File: src/rtl/mux4to1_pkg.sv
// Shared constants and select decode for the registered 4:1 lane mux.
package mux4to1_pkg;

  localparam int NUM_LANES = 4;
  localparam int SEL_W     = 2;

  localparam logic [SEL_W-1:0] SEL_L0 = 2'b00;
  localparam logic [SEL_W-1:0] SEL_L1 = 2'b01;
  localparam logic [SEL_W-1:0] SEL_L2 = 2'b10;
  localparam logic [SEL_W-1:0] SEL_L3 = 2'b11;

  function automatic logic [NUM_LANES-1:0] onehot4(input logic [SEL_W-1:0] sel);
    onehot4 = 4'b0001 << sel;
  endfunction

endpackage

File: src/rtl/mux4to1_core.sv
// Combinational W-bit 4:1 lane select; an unknown select yields X in simulation.
module mux4to1_core
  import mux4to1_pkg::*;
#(
  parameter int W = 1
) (
  input  logic [NUM_LANES*W-1:0] data,
  input  logic [SEL_W-1:0]       sel,
  output logic [W-1:0]           y
);

  always_comb begin
    y = 'x;
    case (sel)
      SEL_L0:  y = data[0*W +: W];
      SEL_L1:  y = data[1*W +: W];
      SEL_L2:  y = data[2*W +: W];
      SEL_L3:  y = data[3*W +: W];
      default: y = 'x;
    endcase
  end

endmodule

File: src/rtl/mux4to1_reg.sv
// Registered 4:1 lane mux with valid flag and one-hot select decode.
// Define MUX4TO1_REG_COMB_OUT_EN to expose the unregistered selection on y_comb_out.
module mux4to1_reg
  import mux4to1_pkg::*;
#(
  parameter int            W       = 1,
  parameter logic [W-1:0]  RST_VAL = '0
) (
  input  logic                   clk_in,
  input  logic                   rst_in,
  input  logic [NUM_LANES*W-1:0] data_in,
  input  logic [SEL_W-1:0]       sel_in,
  input  logic                   valid_in,
  output logic [W-1:0]           y_out,
  output logic                   valid_out,
  output logic [NUM_LANES-1:0]   sel_onehot_out
`ifdef MUX4TO1_REG_COMB_OUT_EN
  ,
  output logic [W-1:0]           y_comb_out
`endif
);

  logic [W-1:0] lane_sel;

  mux4to1_core #(.W(W)) u_core (
    .data (data_in),
    .sel  (sel_in),
    .y    (lane_sel)
  );

`ifdef MUX4TO1_REG_COMB_OUT_EN
  assign y_comb_out = lane_sel;
`endif

  // y_out and the decode hold when valid_in is low; only valid_out tracks it
  always_ff @(posedge clk_in or posedge rst_in) begin
    if (rst_in) begin
      y_out          <= RST_VAL;
      valid_out      <= 1'b0;
      sel_onehot_out <= '0;
    end else begin
      valid_out <= valid_in;
      if (valid_in) begin
        y_out          <= lane_sel;
        sel_onehot_out <= onehot4(sel_in);
      end
    end
  end

endmodule

File: config.mk
export PLATFORM = asap7
export DESIGN_NAME = mux4to1_reg
export DESIGN_NICKNAME = d
export VERILOG_FILES = /design/src/rtl/mux4to1_pkg.sv /design/src/rtl/mux4to1_core.sv /design/src/rtl/mux4to1_reg.sv
export SDC_FILE = /design/constraint.sdc
export NUM_CORES = 1
export LEC_CHECK = 0
export ABC_AREA = 1
export BUFFER_PORTS_ARGS = -buffer_cell BUFx2_ASAP7_75t_R
export CORE_MARGIN = 2
export CORE_UTILIZATION = 30
export CORNER = TC
export CTS_CLUSTER_SIZE = 12
export DETAILED_ROUTE_END_ITERATION = 10
export PLACE_DENSITY = 0.64
export SYNTH_ARGS = -nofsm -noshare
export SYNTH_HDL_FRONTEND = slang
export SYNTH_HIERARCHICAL = 1
export SYNTH_MINIMUM_KEEP_SIZE = 0
export SYNTH_SLANG_ARGS = --single-unit
File: constraint.sdc
# times in ps, capacitances in fF
create_clock -name clk_in -period 314 [get_ports clk_in]
set_clock_uncertainty 15 [all_clocks]
set_input_delay 15.7 -clock clk_in [delete_from_list [all_inputs] [get_ports clk_in]]
set_output_delay 15.7 -clock clk_in [all_outputs]
set_load 5 [all_outputs]
==> results <==
- Input and output buffers added on the ports amount to 14.
- After detailed routing, the number of remaining DRC violations is 0.
- Yosys attributes the largest share of cell area to DFFASRHQNx1_ASAP7_75t_R 47%, OAI21x1_ASAP7_75t_R 14%, NAND2x1_ASAP7_75t_R 13%.
- Dividing the detail-routed wire length by the instance count gives 0.968 µm.
- The residual antenna-violating net count after detailed routing is 0.
- At the pin with the least slew margin, the transition time is around 49 ps.
- The floorplan row count is 14.
- For this run, the top clock speed supported by timing is roughly 5900 MHz.
- The number of max-slew violations in the final report was 0.
- The post-CTS setup-driven buffer insertion count is 0.
- In the finished design, the share of the clock period the worst path needs comes to a little over half.
- The total wire length is between 90 and 100 µm.
- Of the total synthesized cell area, the portion taken by AND, OR, NAND and NOR gates is 24.0%.
- Across the VDD grid, the largest voltage drop is around 1.2 mV.
- The total number of vias is ~350.
- During synthesis, Yosys emitted a total of 33 warnings.
- The capturing element type of the critical path is a primary output.
- After clock tree synthesis, the clock-pin slew on the worst setup and hold paths is around 12 ps.
- The number of cell instances on the worst register-to-register path is 3.
- The most common cell in the synthesized netlist is INVx1_ASAP7_75t_R.
- Once the floorplan was initialized, standard cells occupied 32.7% of the core.
- Relative to the synthesized area, the layout overhead comes to 55.7%.
- The endpoint identified for the worst register-to-register timing path is sel_onehot_out[0].
- The clock period could shrink to roughly 170 ps.
- The sequential area share after synthesis is a little under half.
- The via count of the first global-routing pass is 360.
- The number of antenna diodes in the final layout is 0.
- In this run the critical register-to-register path is launched from sel_onehot_out[0].
- The number of buffer and inverter stages on the critical path is 2.
- By count the netlist is led by 11 x INVx1_ASAP7_75t_R, 7 x NAND2x1_ASAP7_75t_R, 6 x DFFASRHQNx1_ASAP7_75t_R, 6 x OAI21x1_ASAP7_75t_R, 2 x NAND2x2_ASAP7_75t_R.
- The standard cell with the maximum stage delay on the critical path is DFFASRHQNx1_ASAP7_75t_R.
- The final-layout setup total negative slack is 0 ps.
- The commonest register cell after synthesis is DFFASRHQNx1_ASAP7_75t_R.
- The largest total area in the synthesized netlist belongs to DFFASRHQNx1_ASAP7_75t_R.
- For the worst-skew pair, the clock arrives at the later sink with an insertion delay of between 30 and 40 ps.
- In this run the power density over the cells is roughly 7100 nW/µm².
- The sum of net half-perimeters after detailed placement is ~83 µm.
- The setup check on the worst reg-to-reg path leaves a slack of 189 ps.
- The destination of the critical timing path is y_out.
- Net switching is between 30% and 40% of the power.
- The critical path is of the register to primary output type.
- The average size of a mapped cell is between 0.1 and 0.15 µm².
- The layout net count is between 70 and 80.
- The kind of cell with the highest combined delay along the critical path is flip-flops.
- The flow ran to the end, and the final reports show no timing, DRC or antenna violations.
- TritonCTS built the clock tree.
- The area of the die is 64.4 µm².
- The first-pass GRT wire length is 157 µm.
- The critical path startpoint category is a register.
- The internal power is 0.0000347 W.
- In this run the number of H-tree levels came out at 1.
- The final setup violation count is 0.
- The maximum count of clock buffers along a single path is 2.
- The tool flagged a number of max-cap violations equal to 0.
- For this design, the sink count on the clock tree is 6.
- The boundary pin count is 15.
- After Yosys synthesis, XOR and XNOR cells account for 0% of the synthesized area.
- The total standard cell area after synthesis is around 4.9 µm².
- The compound-gate portion of the synthesized area is 16.8%.
- The cell at the root of the clock tree is BUFx2_ASAP7_75t_R.
- For this run, the total global-route usage over all layers was measured as 1.98%.
- The power share of the combinational group is roughly 32%.
- At the end of routability-driven placement, the weighted congestion stood at 0.477.
- The number of hold violations in the final report was 0.
- After the first detailed-routing iteration, the DRC count stood at 6.
- In this run, distinct cell masters in the synthesized netlist total 11.
- Of the total synthesized cell area, the portion taken by full adders, half adders and majority gates is 0%.
- Setup repair after global routing left no endpoint under its margin.
- The critical path starts at y_out.
- The classification of the worst-slack hold path is input pin to register.
- Data on the critical path arrives at its endpoint at 140 ps.
- The highest fanout seen on the critical path is 2.
- The critical path crosses 2 cells after its start point.
- On the worst path, the slowest cell contributes a delay of around 63 ps.
- Sequential cells account for a little over a third of the total power.
- Counting the buffers created by CTS gives 3.
- After filler insertion, the fill cell instance count of the layout stands at 83.
- The share of layout cells above drive strength 1 is between 40% and 50%.
- The analysis attributes to net switching a power of approximately 0.000019 W.
- The dominant combinational cell family by area after synthesis is simple AND/OR/NAND/NOR gates.
- Of all flip-flops after synthesis, the portion carrying an async set or reset was between 90% and 100%.
- Of the post-synthesis cell area, the dominant cell type holds 46.7%.
- The width of the die is between 8 and 9 µm.
- The core utilization of the finished layout is between 50 and 60%.
- After synthesis the netlist holds a flip-flop and latch count of 6.
- The detailed-router iteration count before antenna repair is 2.
- For this design the static power due to leakage is between 4 and 5 nW.
- Synthesis produced a netlist whose cell count is 38.
- Walking the worst path, the cells encountered are INVx1, BUFx2.
- The required time reported for the critical path endpoint is between 200 and 300 ps.
- The clock network accounts for around a third of the total power.
- The sum of overflow across all layers after global routing is 0.
- The core footprint is 14.9 µm².
- Entering global routing, the biggest net connects 8 pins.
- The die outline height is 8.03 µm.
- The routed via count divided by cell count is 3.77.
- Headroom to the max-slew limit came out at 84.6%.
through the flow:
stage	hold slack [ps]	power (W)	worst slack, ps	cell area [µm²]	instances
floorplan	-9.68	0.0000302	165	5.09	43
global placement	11.8	0.0000357	157	6.93	85
detailed placement	12.0	0.0000359	155	6.93	85
CTS	2.22	0.0000540	142	7.58	94
global route	2.98	0.0000559	140	7.58	94
finish	2.71	0.0000535	143	7.58	94
registers in the layout, indices dropped and copies added, names as in the netlist:
register        cells
valid_out           1
sel_onehot_out      4
y_out               1
cell usage in the layout, fill, tap and decap left out, drive strengths merged:
cell type,n
BUF,23
INV,12
NAND2,9
OAI21,6
DFFASRHQN,6
TIEHI,6
OR2,1
AOI21,1
AND2,1
NOR2,1
worst reg2reg max path: stages (launching register included):
cell and delay (ps):
DFFASRHQNx1_ASAP7_75t_R 54, INVx1_ASAP7_75t_R 16, NAND2x1_ASAP7_75t_R 13, OAI21x1_ASAP7_75t_R 9
how the worst min path moves through the flow:
stage | cells after the start | startpoint | to | slack, ps
floorplan | 0 | valid_in | valid_out | -10
global placement | 2 | rst_in | valid_out | 12
detailed placement | 2 | rst_in | sel_onehot_out[2] | 12
CTS | 3 | sel_in[0] | sel_onehot_out[0] | 2
global route | 3 | sel_in[0] | sel_onehot_out[0] | 3
finish | 3 | sel_in[0] | sel_onehot_out[0] | 3
metal layers:
metal | up-vias | global-route usage (%) | share of wire [%] | wire length (µm)
M1 | 158 | - | - | -
M6 | 0 | 0 | 0 | 0
M2 | 170 | 3.71 | 40 | 36
M3 | 21 | 3.05 | 36 | 33
M5 | 0 | 2.13 | 7.7 | 7
M7 | - | 0 | 0 | 0
M4 | 5 | 1.05 | 15 | 14
layout make-up:
class / instances / area, µm² / area share, %
clock buffer: 3 / 0.219 / 2.88
tap: 28 / 0.816 / 10.8
tie: 6 / 0.262 / 3.46
inverter: 12 / 0.569 / 7.50
sequential: 6 / 2.27 / 30.0
timing repair buffer: 20 / 1.46 / 19.2
multi-input combinational: 19 / 1.98 / 26.2
timing repair:
item	in CTS	in global routing
endpoints found under the setup margin	0	0
gates resized for setup	0	0
hold endpoints to repair	11	0
hold buffers	6	0
cells by family (layout without fill, tap and decap cells):
kind of cell | Yosys count | count (layout)
other | 1 | 6
AO/OA/AOI/OAI | 7 | 7
AND/OR/NAND/NOR | 12 | 12
flip-flops | 6 | 6
buffers and inverters | 12 | 35
power groups by stage:
| stage | sequential [W] | combinational (W) | clock [W] |
|---|---|---|---|
| 6_report | 0.0000194 | 0.0000172 | 0.0000170 |
| 5_1_grt | 0.0000194 | 0.0000181 | 0.0000183 |
| 4_1_cts | 0.0000194 | 0.0000174 | 0.0000172 |
| 3_5_place_dp | 0.0000197 | 0.0000162 | 0 |
| 3_3_place_gp | 0.0000196 | 0.0000161 | 0 |
| 2_1_floorplan | 0.0000196 | 0.0000106 | 0 |
No activity file was read; power rests on OpenSTA's default activity.
